**src/rtl/cordic_pkg.sv**
```systemverilog
// Shared constants, quadrant code type and Q16 scaling helper for the
// full-circle CORDIC arctangent wrapper.
package cordic_pkg;

    localparam int DATA_WIDTH_DEF = 32;
    localparam int EXPAND_BIT_DEF = 16;
    localparam int PI_Q           = 205887;
    localparam int TWO_PI_Q       = 411775;

    typedef enum logic [1:0] {
        QC_ZERO = 2'b00,
        QC_POS  = 2'b01,
        QC_NEG  = 2'b11
    } qcode_t;

    // PI_Q/TWO_PI_Q are Q16 values; rescale them when EXPAND_BIT differs.
    function automatic longint scale_q16(input longint value, input int frac_bits);
        longint result;
        if (frac_bits >= 16) begin
            result = value <<< (frac_bits - 16);
        end else begin
            result = value >>> (16 - frac_bits);
        end
        return result;
    endfunction

endpackage

```
**src/rtl/cordic_sync_fifo.sv**
```systemverilog
// Show-ahead synchronous result buffer; head entry is presented while o_valid.
module cordic_sync_fifo #(
    parameter int WIDTH = 32,
    parameter int DEPTH = 8
) (
    input  logic                       clk,
    input  logic                       rst_n,
    input  logic                       i_push,
    input  logic [WIDTH-1:0]           i_data,
    input  logic                       i_pop,
    output logic [WIDTH-1:0]           o_data,
    output logic                       o_valid,
    output logic [$clog2(DEPTH+1)-1:0] o_count
);

    localparam int PW = (DEPTH > 1) ? $clog2(DEPTH) : 1;
    localparam int CW = $clog2(DEPTH + 1);

    logic [WIDTH-1:0] r_mem [DEPTH];
    logic [PW-1:0]    r_wr_ptr;
    logic [PW-1:0]    r_rd_ptr;
    logic [CW-1:0]    r_count;
    logic [CW-1:0]    w_count_nx;
    logic             r_valid;
    logic             w_do_push;
    logic             w_do_pop;

    function automatic logic [PW-1:0] ptr_inc(input logic [PW-1:0] ptr);
        logic [PW-1:0] nxt;
        if (ptr == PW'(DEPTH - 1)) begin
            nxt = '0;
        end else begin
            nxt = ptr + PW'(1);
        end
        return nxt;
    endfunction

    always_comb begin
        w_do_push = i_push && (r_count != CW'(DEPTH));
        w_do_pop  = i_pop && r_valid;
        case ({w_do_push, w_do_pop})
            2'b10:   w_count_nx = r_count + CW'(1);
            2'b01:   w_count_nx = r_count - CW'(1);
            default: w_count_nx = r_count;
        endcase
    end

    // Non-empty flag is registered from the next count so o_valid is glitch-free.
    always_ff @(posedge clk or negedge rst_n) begin
        if (!rst_n) begin
            for (int i = 0; i < DEPTH; i++) begin
                r_mem[i] <= '0;
            end
            r_wr_ptr <= '0;
            r_rd_ptr <= '0;
            r_count  <= '0;
            r_valid  <= 1'b0;
        end else begin
            if (w_do_push) begin
                r_mem[r_wr_ptr] <= i_data;
                r_wr_ptr        <= ptr_inc(r_wr_ptr);
            end
            if (w_do_pop) begin
                r_rd_ptr <= ptr_inc(r_rd_ptr);
            end
            r_count <= w_count_nx;
            r_valid <= (w_count_nx != '0);
        end
    end

    assign o_data  = r_mem[r_rd_ptr];
    assign o_valid = r_valid;
    assign o_count = r_count;

endmodule

```
**src/rtl/cordic_atan_quad.sv**
```systemverilog
// Extends a right-half-plane CORDIC arctangent core to the full circle:
// folds inputs, tracks quadrant alongside the core, corrects and buffers results.
module cordic_atan_quad
    import cordic_pkg::*;
#(
    parameter int DATA_WIDTH     = DATA_WIDTH_DEF,
    parameter int EXPAND_BIT     = EXPAND_BIT_DEF,
    parameter int CORDIC_LATENCY = 6,
    parameter int FIFO_DEPTH     = 8
) (
    input  logic                  clk,
    input  logic                  rst_n,
    input  logic                  in_valid,
    output logic                  in_ready,
    input  logic [DATA_WIDTH-1:0] x_in,
    input  logic [DATA_WIDTH-1:0] y_in,
    output logic [DATA_WIDTH-1:0] core_x,
    output logic [DATA_WIDTH-1:0] core_y,
    input  logic [DATA_WIDTH-1:0] core_atan,
    output logic                  out_valid,
    input  logic                  out_ready,
    output logic [DATA_WIDTH-1:0] out_angle
);

    localparam int L  = CORDIC_LATENCY;
    localparam int CW = $clog2(FIFO_DEPTH + 1);
    localparam logic signed [DATA_WIDTH:0] PI_W     = (DATA_WIDTH+1)'(scale_q16(longint'(PI_Q), EXPAND_BIT));
    localparam logic signed [DATA_WIDTH:0] TWO_PI_W = (DATA_WIDTH+1)'(scale_q16(longint'(TWO_PI_Q), EXPAND_BIT));
    localparam logic signed [DATA_WIDTH:0] NEG_PI_W = -PI_W;

    logic [L:0]                   r_sr_vld;
    logic [L:0]                   r_sr_zero;
    qcode_t                       r_sr_code [L+1];
    logic                         r_run;
    logic                         w_accept;
    logic                         w_zero;
    logic                         w_push;
    qcode_t                       w_code;
    logic [DATA_WIDTH-1:0]        w_fold_x;
    logic [DATA_WIDTH-1:0]        w_fold_y;
    logic [DATA_WIDTH-1:0]        w_result;
    logic signed [DATA_WIDTH:0]   w_atan_ext;
    logic signed [DATA_WIDTH:0]   w_corr;
    logic signed [DATA_WIDTH:0]   w_wrap;
    logic [CW:0]                  w_inflight;
    logic [CW:0]                  w_credit;
    logic [CW-1:0]                w_fifo_count;

    // Left-half-plane vectors are rotated by pi so the core only sees x >= 0.
    always_comb begin
        w_zero = (x_in == '0) && (y_in == '0);
        if (x_in[DATA_WIDTH-1]) begin
            w_fold_x = -x_in;
            w_fold_y = -y_in;
            w_code   = y_in[DATA_WIDTH-1] ? QC_NEG : QC_POS;
        end else begin
            w_fold_x = x_in;
            w_fold_y = y_in;
            w_code   = QC_ZERO;
        end
    end

    // Every accepted pair already owns a FIFO slot, so the core never stalls.
    always_comb begin
        w_inflight = '0;
        for (int i = 0; i <= L; i++) begin
            w_inflight = w_inflight + (CW+1)'(r_sr_vld[i]);
        end
        w_credit = w_inflight + {1'b0, w_fifo_count};
        in_ready = r_run && (w_credit < (CW+1)'(FIFO_DEPTH));
        w_accept = in_valid && in_ready;
    end

    always_comb begin
        w_atan_ext = {core_atan[DATA_WIDTH-1], core_atan};
        case (r_sr_code[L])
            QC_POS:  w_corr = w_atan_ext + PI_W;
            QC_NEG:  w_corr = w_atan_ext - PI_W;
            default: w_corr = w_atan_ext;
        endcase
        // Wrap into (-pi, pi]: exactly pi is kept, exactly -pi becomes +pi.
        if (w_corr > PI_W) begin
            w_wrap = w_corr - TWO_PI_W;
        end else if (w_corr <= NEG_PI_W) begin
            w_wrap = w_corr + TWO_PI_W;
        end else begin
            w_wrap = w_corr;
        end
        if (r_sr_zero[L]) begin
            w_result = '0;
        end else begin
            w_result = w_wrap[DATA_WIDTH-1:0];
        end
        w_push = r_sr_vld[L];
    end

    always_ff @(posedge clk or negedge rst_n) begin
        if (!rst_n) begin
            r_run     <= 1'b0;
            core_x    <= '0;
            core_y    <= '0;
            r_sr_vld  <= '0;
            r_sr_zero <= '0;
            for (int i = 0; i <= L; i++) begin
                r_sr_code[i] <= QC_ZERO;
            end
        end else begin
            r_run <= 1'b1;
            if (w_accept) begin
                core_x <= w_fold_x;
                core_y <= w_fold_y;
            end
            r_sr_vld     <= {r_sr_vld[L-1:0], w_accept};
            r_sr_zero    <= {r_sr_zero[L-1:0], w_accept && w_zero};
            r_sr_code[0] <= w_code;
            for (int i = 1; i <= L; i++) begin
                r_sr_code[i] <= r_sr_code[i-1];
            end
        end
    end

    cordic_sync_fifo #(
        .WIDTH (DATA_WIDTH),
        .DEPTH (FIFO_DEPTH)
    ) u_result_fifo (
        .clk     (clk),
        .rst_n   (rst_n),
        .i_push  (w_push),
        .i_data  (w_result),
        .i_pop   (out_valid && out_ready),
        .o_data  (out_angle),
        .o_valid (out_valid),
        .o_count (w_fifo_count)
    );

endmodule

```
**config.mk**
```make
export PLATFORM = asap7
export DESIGN_NAME = cordic_atan_quad
export DESIGN_NICKNAME = d
export VERILOG_FILES = /design/src/rtl/cordic_pkg.sv /design/src/rtl/cordic_sync_fifo.sv /design/src/rtl/cordic_atan_quad.sv
export SDC_FILE = /design/constraint.sdc
export NUM_CORES = 1
export LEC_CHECK = 0
export BUFFER_PORTS_ARGS = -buffer_cell BUFx2_ASAP7_75t_R
export CAP_MARGIN = 20
export CELL_PAD_IN_SITES_DETAIL_PLACEMENT = 1
export CELL_PAD_IN_SITES_GLOBAL_PLACEMENT = 2
export CORE_MARGIN = 2
export CORE_UTILIZATION = 42
export CORNER = WC
export CTS_CLUSTER_DIAMETER = 8
export CTS_CLUSTER_SIZE = 8
export DETAILED_ROUTE_END_ITERATION = 10
export GPL_ROUTABILITY_DRIVEN = 0
export GPL_TIMING_DRIVEN = 0
export HOLD_SLACK_MARGIN = 3.0
export PLACE_DENSITY_LB_ADDON = 0.1
export SYNTH_ARGS = -nofsm -noshare
export SYNTH_HDL_FRONTEND = slang
export SYNTH_SLANG_ARGS = --single-unit
```
**constraint.sdc**
```tcl
# times in ps, capacitances in fF
create_clock -name clk -period 1740 [get_ports clk]
set_input_delay 87 -clock clk [delete_from_list [all_inputs] [get_ports clk]]
set_output_delay 87 -clock clk [all_outputs]
set_load 10 [all_outputs]
```
==> flow_summary.json, run 1 <==
{
  "clkPwrFrac_pct": 19.7,
  "vias_per_cell": 8.495,
  "final_hold_viol_count": 0,
  "synth_compound_area_share_pct": 29.81,
  "drt_first_iter_violations": 766,
  "synth_fa_ha_area_share_pct": 0.3102,
  "yosysMostFrequentCell": "DFFASRHQNx1",
  "swShare_pct": 42.05,
  "synth_comb_area_leader": "compound AO/OA/AOI/OAI gates",
  "ys_ff_latch": 360,
  "synth_top_area_share_pct": 36.75,
  "clockBufferDepth": 3,
  "drive_gt1_share_pct": 32.88,
  "globalRoutem3Util_pct": 26.47,
  "hold_buffers": 26,
  "fmax_mhz": 629.3,
  "multiInputGateArea_um2": 204.1,
  "die-area_um2": 1138,
  "rsz0062_at_grt": "false",
  "wire_per_inst_um": 3.338,
  "clk_pin_slew_ps": 17,
  "critPathLaunchType": "flip-flop",
  "setup-tns-final_ps": 0,
  "yosys.area.top_type": "DFFASRHQNx1",
  "use_m2_pct": 27.76,
  "finalCriticalPeriod_ps": 1589,
  "post_cts_resized": 0,
  "slew_violations": 0,
  "grt_max_degree": 63,
  "syn-cell-area_um2": 371.4,
  "p_switching_mw": 0.5246,
  "ys_seq_area_share_pct": 36.75,
  "grt_first_pass_wirelength_um": 17650,
  "top_usage_layer": "M2",
  "cts_root_buf": "BUFx8",
  "finalSetupViolations": 0,
  "drc_errors": 0,
  "postSynthAreaPerCell_um2": 0.1339,
  "wl_um": 12280,
  "status": "complete, no violations",
  "cp.required_ps": 1841,
  "path_class": "reg -> reg",
  "post-route-period-util_pct": 91.33,
  "fin_cells": 3679,
  "p_int_mw": 0.7187,
  "path_cells": "BUFx3, OR2x2, INVx2, BUFx3, BUFx2, BUFx2, BUFx2, FAx1, OA22x2, OA22x2, BUFx2, AO221x1, BUFx2, AO221x1, NAND2x1, AO31x2, XNOR2x2, OR5x1, OR5x1, OA21x2, BUFx2, BUFx2, AOI22x1, AO22x1",
  "cp_max_fo": 10,
  "placed_cells": 3593,
  "slowest_stage": "OR5x1",
  "start_util_pct": 42.56,
  "numPortBuffers": 181,
  "ios": 198,
  "antenna_cells": 0,
  "cts.sinks": 360,
  "post-cts-setup-buffers": 0,
  "m4_usage_pct": 2.845,
  "vias": 31250,
  "critPathMaxStageDelay_ps": 93,
  "synth_area_leaders": "DFFASRHQNx1, AO21x1, NAND2x1",
  "clock_latency_ps": 145,
  "die_y_um": 33.74,
  "post_dp_cell_area_um2": 411.0,
  "regArea_um2": 136.5,
  "hold_class": "in -> reg",
  "grt_pass1_vias": 28230,
  "core.rowCount": 109,
  "synth-xor-area-share_pct": 4.966,
  "pwr-share-seq_pct": 27.3,
  "ys.flop_type": "DFFASRHQNx1",
  "fillers": 5933,
  "cts_buffers": 52,
  "dp_hpwl_um": 9271,
  "skew_ps": 16.67,
  "design_area_um2": 430.2,
  "ys_async_sr_fraction_pct": 100.0,
  "combPwrFrac_pct": 53.0,
  "ctsHtreeMaxLevel": 2,
  "die_x_um": 33.74,
  "cts_tree": "done",
  "synthDistinctLibCells": 42,
  "synth_top_cells_by_count": "DFFASRHQNx1, INVx1, AO21x1",
  "antenna_left": 0,
  "grt_overflow": 0,
  "leakagePower_nw": 4177,
  "dr.pass1.iters": 4,
  "slew_headroom_pct": 42.44,
  "crit_top_cell": "BUFx2",
  "syn2layout_area_growth_pct": 15.84,
  "grt_usage_pct": 12.43,
  "power.density_nw_per_um2": 2900,
  "coreArea_um2": 872.5,
  "tightest_slew_ps": 184.2,
  "final_util_pct": 49.31,
  "end_kind": "flip-flop",
  "cp_data_arrival_time_ps": 1690,
  "vdd_drop_max_mv": 1.213,
  "yosys.area_share.simple_pct": 19.88,
  "maxCapViolCount": 0,
  "yosysWarnings": 1,
  "fin_nets": 3505,
  "syn_inst": 2773
}
-- power by group through the flow --
| stage | Sequential (mW) | Combinational (mW) | Clock, mW |
|---|---|---|---|
| after floorplan | 0.336 | 0.524 | 0 |
| after global placement | 0.344 | 0.649 | 0 |
| after detailed placement | 0.343 | 0.657 | 0 |
| after CTS | 0.340 | 0.659 | 0.247 |
| after global routing | 0.345 | 0.684 | 0.255 |
| final | 0.340 | 0.661 | 0.246 |
-- layout make-up --
type                    instances  area share, %
multi-input cells            1866          47.45
flip-flops and latches        360          31.72
repair buffers                213          4.142
plain buffers                 230          3.928
clock buffers                  57          3.881
tie cells                     361          3.670
inverters                     316          3.216
well taps                     273          1.850
clock inverters                 3         0.1423
-- worst paths after layout --
check                               from                       end  slack, ps  cells after the start
max                         r_sr_code[0]  u_result_fifo.r_mem[127]        151                     24
min                             y_in[22]                core_y[22]         12                      4
max reg2reg                 r_sr_code[0]  u_result_fifo.r_mem[127]        151                     24
min reg2reg                r_sr_code[13]             r_sr_code[11]         63                      1
max in group asynchronous          rst_n  u_result_fifo.r_mem[182]       1501                      6
min in group asynchronous          rst_n    u_result_fifo.r_mem[3]         23                      4
-- sequential cells by signal, summed over array words and instances (netlist names) --
name,count
r_run,1
u_result_fifo.r_rd_ptr,3
u_result_fifo.o_valid,1
core_x,32
r_sr_code,14
r_sr_vld,7
u_result_fifo.o_count,4
u_result_fifo.r_wr_ptr,3
r_sr_zero,7
core_y,32
u_result_fifo.r_mem,256
-- per-layer routing --
| metal | vias to the layer above | routed length, um |
|---|---|---|
| M2 | 17950 | 4368 |
| M5 | 4 | 490 |
| M4 | 312 | 1247 |
| M3 | 2282 | 6171 |
| M6 | 0 | 4 |
| M7 | - | 0 |
| M1 | 10700 | - |
-- critical path, delay by kind of cell, from the launching register on --
kind                       cells  cell delay [ps]
and+or+nand+nor                4              250
AOI/OAI and AO/OA              8              459
DFF                            1               83
buffers and inverters         10              580
adders and majority gates      1               77
xor gates and xnor gates       1               74
-- cells in the final DEF, fill, tap and decap left out, drive strengths merged, types with 8 or more instances in the layout --
master,synthesis,routed
AND2,132,132
AND3,56,56
AND4,35,35
AND5,12,12
AO21,270,270
AO211,10,10
AO22,43,43
AO221,67,67
AO31,11,11
AO32,81,81
AOI21,27,27
AOI211,23,23
AOI221,8,8
BUF,230,500
DFFASRHQN,360,360
INV,316,318
NAND2,198,198
NAND3,18,18
NOR2,110,110
OA21,146,146
OA211,134,134
OAI21,43,43
OAI22,59,59
OR2,47,47
OR3,108,108
OR4,56,56
OR5,20,20
TIEHI,1,361
XNOR2,89,89
XOR2,26,26
-- kinds of logic after synthesis --
kind of cell / Yosys count
flops: 360
other cells: 1
fa+ha+maj: 6
buf+inv: 546
compound gates: 947
simple gates: 798
xor+xnor: 115
-- through the flow --
stage | setup slack (ps) | hold slack [ps] | power, mW
after floorplan | 426.7 | 58.75 | 0.8604
after global placement | 168.6 | 68.39 | 0.9930
after detailed placement | 167.2 | 68.41 | 0.9993
after CTS | 152.3 | 3.220 | 1.247
after global routing | 107.5 | 4.678 | 1.284
final | 150.9 | 12.33 | 1.248
Power figures use the tool's default switching activity.
==> run 2: changes to the inputs <==
--- a/config.mk
+++ b/config.mk
@@ -10,7 +10,7 @@
 export CELL_PAD_IN_SITES_DETAIL_PLACEMENT = 1
 export CELL_PAD_IN_SITES_GLOBAL_PLACEMENT = 2
 export CORE_MARGIN = 2
-export CORE_UTILIZATION = 42
+export CORE_UTILIZATION = 41
 export CORNER = WC
 export CTS_CLUSTER_DIAMETER = 8
 export CTS_CLUSTER_SIZE = 8
@@ -21,4 +21,6 @@
 export PLACE_DENSITY_LB_ADDON = 0.1
 export SYNTH_ARGS = -nofsm -noshare
 export SYNTH_HDL_FRONTEND = slang
+export SYNTH_HIERARCHICAL = 1
+export SYNTH_MINIMUM_KEEP_SIZE = 0
 export SYNTH_SLANG_ARGS = --single-unit
==> flow_summary.json, run 2 <==
{
  "die_x_um": 34.25,
  "slew_headroom_pct": 42.65,
  "postSynthAreaPerCell_um2": 0.1325,
  "finalPower_mw": 1.066,
  "ctsHtreeMaxLevel": 2,
  "ys.flop_type": "DFFASRHQNx1",
  "start_util_pct": 41.46,
  "critPathLaunchType": "flip-flop",
  "holdPathStages": 3,
  "swShare_pct": 42.80,
  "r2r-end": "u_result_fifo/r_mem[47]",
  "cts_tree": "done",
  "p_int_mw": 0.6048,
  "fmax_mhz": 613.5,
  "hold_end": "core_y[26]",
  "clkPwrFrac_pct": 22.8,
  "antenna_cells": 0,
  "synthDistinctLibCells": 44,
  "status": "complete, no violations",
  "clockBufferDepth": 3,
  "vias_per_cell": 7.901,
  "largest-register": "u_result_fifo/r_mem",
  "syn2layout_area_growth_pct": 15.46,
  "leakagePower_nw": 4664,
  "post-route-period-util_pct": 93.68,
  "wire_per_inst_um": 2.967,
  "ys_seq_area_share_pct": 36.38,
  "largest_reg_flops": 256,
  "dr.pass1.iters": 4,
  "yosysWarnings": 33,
  "fin_nets": 3554,
  "syn-cell-area_um2": 375.1,
  "ys_async_sr_fraction_pct": 100.0,
  "pwr-share-seq_pct": 24.2,
  "reg2reg_slack_ps": 110,
  "fillers": 6082,
  "design_area_um2": 433.1,
  "cts_buffers": 52,
  "end_kind": "flip-flop",
  "tightest_slew_ps": 183.5,
  "power.density_nw_per_um2": 2460,
  "yosys.area.top_type": "DFFASRHQNx1",
  "numPortBuffers": 185,
  "core.rowCount": 111,
  "p_switching_mw": 0.4561,
  "maxCapViolCount": 0,
  "finalSetupViolations": 0,
  "rr_startpoint": "r_sr_code[1]",
  "setup-tns-final_ps": 0,
  "antenna_left": 0,
  "clk_pin_slew_ps": 16,
  "rsz0062_at_grt": "false",
  "die_y_um": 34.25,
  "fin_hold_ws_ps": 14.92,
  "ios": 198,
  "grt_max_degree": 69,
  "die-area_um2": 1173,
  "synth_area_leaders": "DFFASRHQNx1, OA21x2, NAND2x1",
  "grt_usage_pct": 10.98,
  "cp.required_ps": 1838,
  "hold_class": "in -> reg",
  "cp_data_arrival_time_ps": 1728,
  "drt_first_iter_violations": 644,
  "grt_first_pass_wirelength_um": 16420,
  "wl_um": 11080,
  "final_util_pct": 47.87,
  "syn_inst": 2830,
  "vdd_drop_max_mv": 1.040,
  "cts.sinks": 360,
  "combPwrFrac_pct": 53.0,
  "finalCriticalPeriod_ps": 1630,
  "final_common_cell": "NAND2x1",
  "clock_latency_ps": 145,
  "worstHoldStart": "y_in[26]",
  "synth_top_cells_by_count": "NAND2x1, DFFASRHQNx1, OA21x2",
  "grt_overflow": 0,
  "drc_errors": 0,
  "synth_top_area_share_pct": 36.38,
  "grt_pass1_vias": 27930,
  "skew_ps": 17.71,
  "path_class": "reg -> reg",
  "cp_max_fo": 10,
  "coreArea_um2": 904.7,
  "vias": 29500,
  "drive_gt1_share_pct": 35.17,
  "final_cell_mix": "NAND2x1, TIEHIx1, DFFASRHQNx1",
  "ys_ff_latch": 360,
  "slew_violations": 0,
  "cts_root_buf": "BUFx8",
  "final_hold_viol_count": 0,
  "dp_hpwl_um": 8506,
  "yosysMostFrequentCell": "NAND2x1",
  "r2r_cells": 25,
  "post_dp_cell_area_um2": 414.7,
  "reg_top3": "u_result_fifo/r_mem x256, core_x x32, core_y x32"
}
-- run 2: cell count changes after synthesis, sizes merged, moves of 53 or more --
cell   before  now
INV       316  250
OAI22      59    6
AO221      67   13
NAND2     198  366
OA21      146  326
AO32       81   15
AND2      132   64
-- run 2: cell families after synthesis --
logic type / after synthesis / share of synthesized area, %
AND/OR/NAND/NOR: 956 / 23.50
AO/OA/AOI/OAI: 936 / 27.26
buffers and inverters: 464 / 7.995
flip-flops: 360 / 36.38
XOR/XNOR: 106 / 4.532
adder cells (fa/ha/maj): 6 / 0.3071
other: 2 / 0.02332
-- run 2: what timing repair did --
item / CTS / global route
hold endpoints to repair: 62 / 0
setup buffers: 0 / 0
hold buffers: 16 / 0
-- run 2: worst max-delay path by stage --
stage                       from                  endpoint  slack, ps  cells past startpoint
global placement    r_sr_code[1]  u_result_fifo/r_mem[207]        144                     25
finish              r_sr_code[1]   u_result_fifo/r_mem[47]        110                     25
CTS                 r_sr_code[1]   u_result_fifo/r_mem[47]        126                     25
floorplan           r_sr_code[1]  u_result_fifo/r_mem[143]        407                     25
global route        r_sr_code[1]   u_result_fifo/r_mem[47]         68                     25
detailed placement  r_sr_code[1]  u_result_fifo/r_mem[143]        142                     25
-- run 2: metal layers --
metal | GRT usage (%) | vias up | wire (um)
M2 | 23.91 | 17060 | 4046
M4 | 2.234 | 272 | 863
M3 | 24.14 | 1544 | 5754
M1 | - | 10620 | -
M7 | 0.004708 | - | 0
M6 | 0.01032 | 0 | 0
M5 | 2.778 | 0 | 412
-- run 2: critical path: stages, from the launching register on --
cell and delay (ps):
DFFASRHQNx1 80, BUFx3 47, OR2x2 39, BUFx3 39, INVx2 34, BUFx3 53
BUFx2 67, BUFx2 72, BUFx3 64, FAx1 103, OA22x2 76, OAI22x1 30
AO21x1 40, BUFx2 45, NAND3x1 69, AO211x2 65, AND5x1 96, NAND2x1 36
OR3x1 49, OR5x1 78, OAI21x1 62, BUFx2 85, AOI21x1 35, OR4x1 67
NAND2x1 68, OA21x2 59
-- run 2: final cells by class --
| cell class | count | area [um2] | area share, % |
|---|---|---|---|
| clock inverters | 4 | 0.6998 | 0.1616 |
| well taps | 278 | 8.106 | 1.872 |
| multi-input cells | 2004 | 208.6 | 48.15 |
| plain buffers | 214 | 19.01 | 4.390 |
| inverters | 250 | 10.98 | 2.535 |
| tie cells | 361 | 15.79 | 3.646 |
| flip-flops and latches | 360 | 136.5 | 31.51 |
| repair buffers | 206 | 17.04 | 3.935 |
| clock buffers | 56 | 16.45 | 3.797 |
-- run 2: power groups by stage --
stage	Combinational (mW)	Clock (mW)	Sequential, mW
3_5_place_dp	0.566	0	0.260
5_1_grt	0.588	0.253	0.260
2_1_floorplan	0.453	0	0.255
3_3_place_gp	0.559	0	0.260
4_1_cts	0.568	0.245	0.258
6_report	0.565	0.243	0.258
-- run 2: per-stage QoR --
| stage | std cells | setup WS, ps |
|---|---|---|
| 2_1_floorplan | 3189 | 406.8 |
| 3_3_place_gp | 3652 | 143.8 |
| 3_5_place_dp | 3657 | 141.7 |
| 4_1_cts | 3733 | 126.1 |
| 5_1_grt | 3733 | 68.08 |
| 6_report | 3733 | 109.9 |
==> run 3: changes to the inputs <==
--- a/config.mk
+++ b/config.mk
@@ -9,8 +9,8 @@
 export CAP_MARGIN = 20
 export CELL_PAD_IN_SITES_DETAIL_PLACEMENT = 1
 export CELL_PAD_IN_SITES_GLOBAL_PLACEMENT = 2
-export CORE_MARGIN = 2
-export CORE_UTILIZATION = 41
+export CORE_MARGIN = 1
+export CORE_UTILIZATION = 37
 export CORNER = WC
 export CTS_CLUSTER_DIAMETER = 8
 export CTS_CLUSTER_SIZE = 8
==> constraint.sdc (replaced) <==
# times in ps, capacitances in fF
create_clock -name clk -period 1470 [get_ports clk]
set_input_delay 73.5 -clock clk [delete_from_list [all_inputs] [get_ports clk]]
set_output_delay 73.5 -clock clk [all_outputs]
set_load 10 [all_outputs]
==> flow_summary.json, run 3 (synthesized netlist as in run 2, its figures left out) <==
{
  "coreArea_um2": 1005,
  "drc_errors": 0,
  "finalCriticalPeriod_ps": 1421,
  "post-route-period-util_pct": 96.66,
  "grt_overflow": 0,
  "setup-tns-final_ps": 0,
  "critPathLaunchType": "flip-flop",
  "finalSetupViolations": 0,
  "grt_first_pass_wirelength_um": 16390,
  "regArea_um2": 136.5,
  "drt_first_iter_violations": 560,
  "cts_root_buf": "BUFx8",
  "end_kind": "flip-flop",
  "critPathMaxStageDelay_ps": 111,
  "clockBufferDepth": 3,
  "rsz0062_at_grt": "false",
  "hold_class": "in -> reg",
  "cts_buffers": 51,
  "die-area_um2": 1145,
  "skew_ps": 15.75,
  "drive_gt1_share_pct": 36.30,
  "slew_violations": 0,
  "cp.required_ps": 1570,
  "die_x_um": 33.84,
  "wl_m4_um": 735,
  "path_cells": "BUFx3, OR2x2, BUFx3, INVx2, BUFx4f, FAx1, BUFx2, AND4x1, OAI21x1, AO32x1, BUFx2, OR2x2, OA22x2, AND5x1, NAND2x1, AO221x1, OR5x1, OA21x2, BUFx2, BUFx3, AO221x1, AOI21x1, OA21x2",
  "largest_reg_flops": 256,
  "wl_um": 11040,
  "final_hold_viol_count": 0,
  "grt_max_degree": 64,
  "wire_per_inst_um": 2.901,
  "reg2reg_slack_ps": 49,
  "numPortBuffers": 185,
  "maxCapViolCount": 0,
  "crit_family": "buffers and inverters",
  "wl_m3_um": 5872,
  "power.density_nw_per_um2": 2873,
  "fin_cells": 3805,
  "cp_data_arrival_time_ps": 1521,
  "cp_max_fo": 37,
  "clk_pin_slew_ps": 16,
  "final_common_cell": "BUFx2",
  "reg_top3": "u_result_fifo/r_mem x256, core_x x32, core_y x32",
  "multiInputGateArea_um2": 208.8,
  "die_y_um": 33.84,
  "start_util_pct": 37.33,
  "cts.sinks": 360,
  "status": "complete, no violations",
  "vdd_drop_max_mv": 1.745,
  "cts_tree": "done",
  "vias_per_cell": 7.776,
  "fin_hold_ws_ps": 13.96,
  "clock_latency_ps": 145,
  "wl_m2_um": 4182,
  "fillers": 6467,
  "placed_cells": 3673,
  "final_cell_mix": "BUFx2, NAND2x1, TIEHIx1",
  "dp_hpwl_um": 8469,
  "largest-register": "u_result_fifo/r_mem",
  "antenna_cells": 0,
  "core.rowCount": 117,
  "fmax_mhz": 703.8,
  "path_class": "reg -> reg",
  "slew_headroom_pct": 30.39,
  "critPathBufInv": 8,
  "ctsHtreeMaxLevel": 2,
  "ios": 198,
  "leakagePower_nw": 4727,
  "grt_pass1_vias": 27780,
  "grt_usage_pct": 11.31,
  "antenna_left": 0,
  "tightest_slew_ps": 222.7,
  "vias": 29590,
  "slowest_stage": "AND5x1",
  "syn2layout_area_growth_pct": 16.83,
  "fin_nets": 3613,
  "dr.pass1.iters": 5
}
==> run 3: what timing repair did <==
action | in CTS | in global routing
setup buffers | 2 | 2
setup endpoints to repair | 256 | 110
resized for setup | 4 | 3
endpoints found under the hold margin | 159 | 8
pin swaps | 1 | 3
hold buffers | 66 | 8
==> run 3: power by group <==
group,switching (mW),total [mW],internal (mW)
Sequential,0.0388,0.305,0.265
Clock,0.0999,0.285,0.184
Combinational,0.400,0.669,0.266
Total,0.539,1.26,0.716
==> run 3: cell type report <==
class                   instances  share of cell area (%)
tie cells                     361                   3.603
inverters                     250                   2.505
plain buffers                 211                   4.299
clock buffers                  54                   3.696
clock inverters                 3                  0.1397
repair buffers                269                   5.030
flip-flops and latches        360                   31.14
multi-input cells            2004                   47.64
well taps                     293                   1.950
==> run 3: final timing paths <==
kind / start / endpoint / depth (start not counted)
setup / recovery: r_sr_code[1] / u_result_fifo/r_mem[197] / 23
hold / removal: in_valid / core_y[13] / 3
setup reg to reg: r_sr_code[1] / u_result_fifo/r_mem[197] / 23
hold reg to reg: r_sr_code[3] / r_sr_code[1] / 1
max in group asynchronous: rst_n / u_result_fifo/r_mem[144] / 8
min in group asynchronous: rst_n / core_x[23] / 5
==> run 3: routing by layer <==
layer	share of wire (%)	track usage, %	vias up
M7	0	0	-
M6	0	0	0
M5	2.3	1.839	0
M4	6.7	1.977	222
M3	53	25.40	1456
M2	38	25.40	17180
M1	-	-	10730
==> run 3: through the flow <==
step,power [mW],area (um2),utilization (%),setup slack [ps]
final,1.259,438.2,43.62,49.06
after global routing,1.302,438.2,43.62,3.721
after CTS,1.265,437.3,43.52,10.46
after detailed placement,0.9742,415.6,41.36,-133.1
after global placement,0.9677,412.8,41.09,-135.8
after floorplan,0.8376,390.8,-,136.8
==> run 3: worst register-to-register path, stage by stage, from the launching register on <==
cell         delay (ps)
DFFASRHQNx1          83
BUFx3                48
OR2x2                47
BUFx3                41
INVx2                41
BUFx4f               88
FAx1                108
BUFx2                55
AND4x1               32
OAI21x1              24
AO32x1               43
BUFx2                49
OR2x2                50
OA22x2               36
AND5x1              111
NAND2x1              35
AO221x1              54
OR5x1                83
OA21x2               55
BUFx2                57
BUFx3                55
AO221x1              54
AOI21x1              62
OA21x2               66
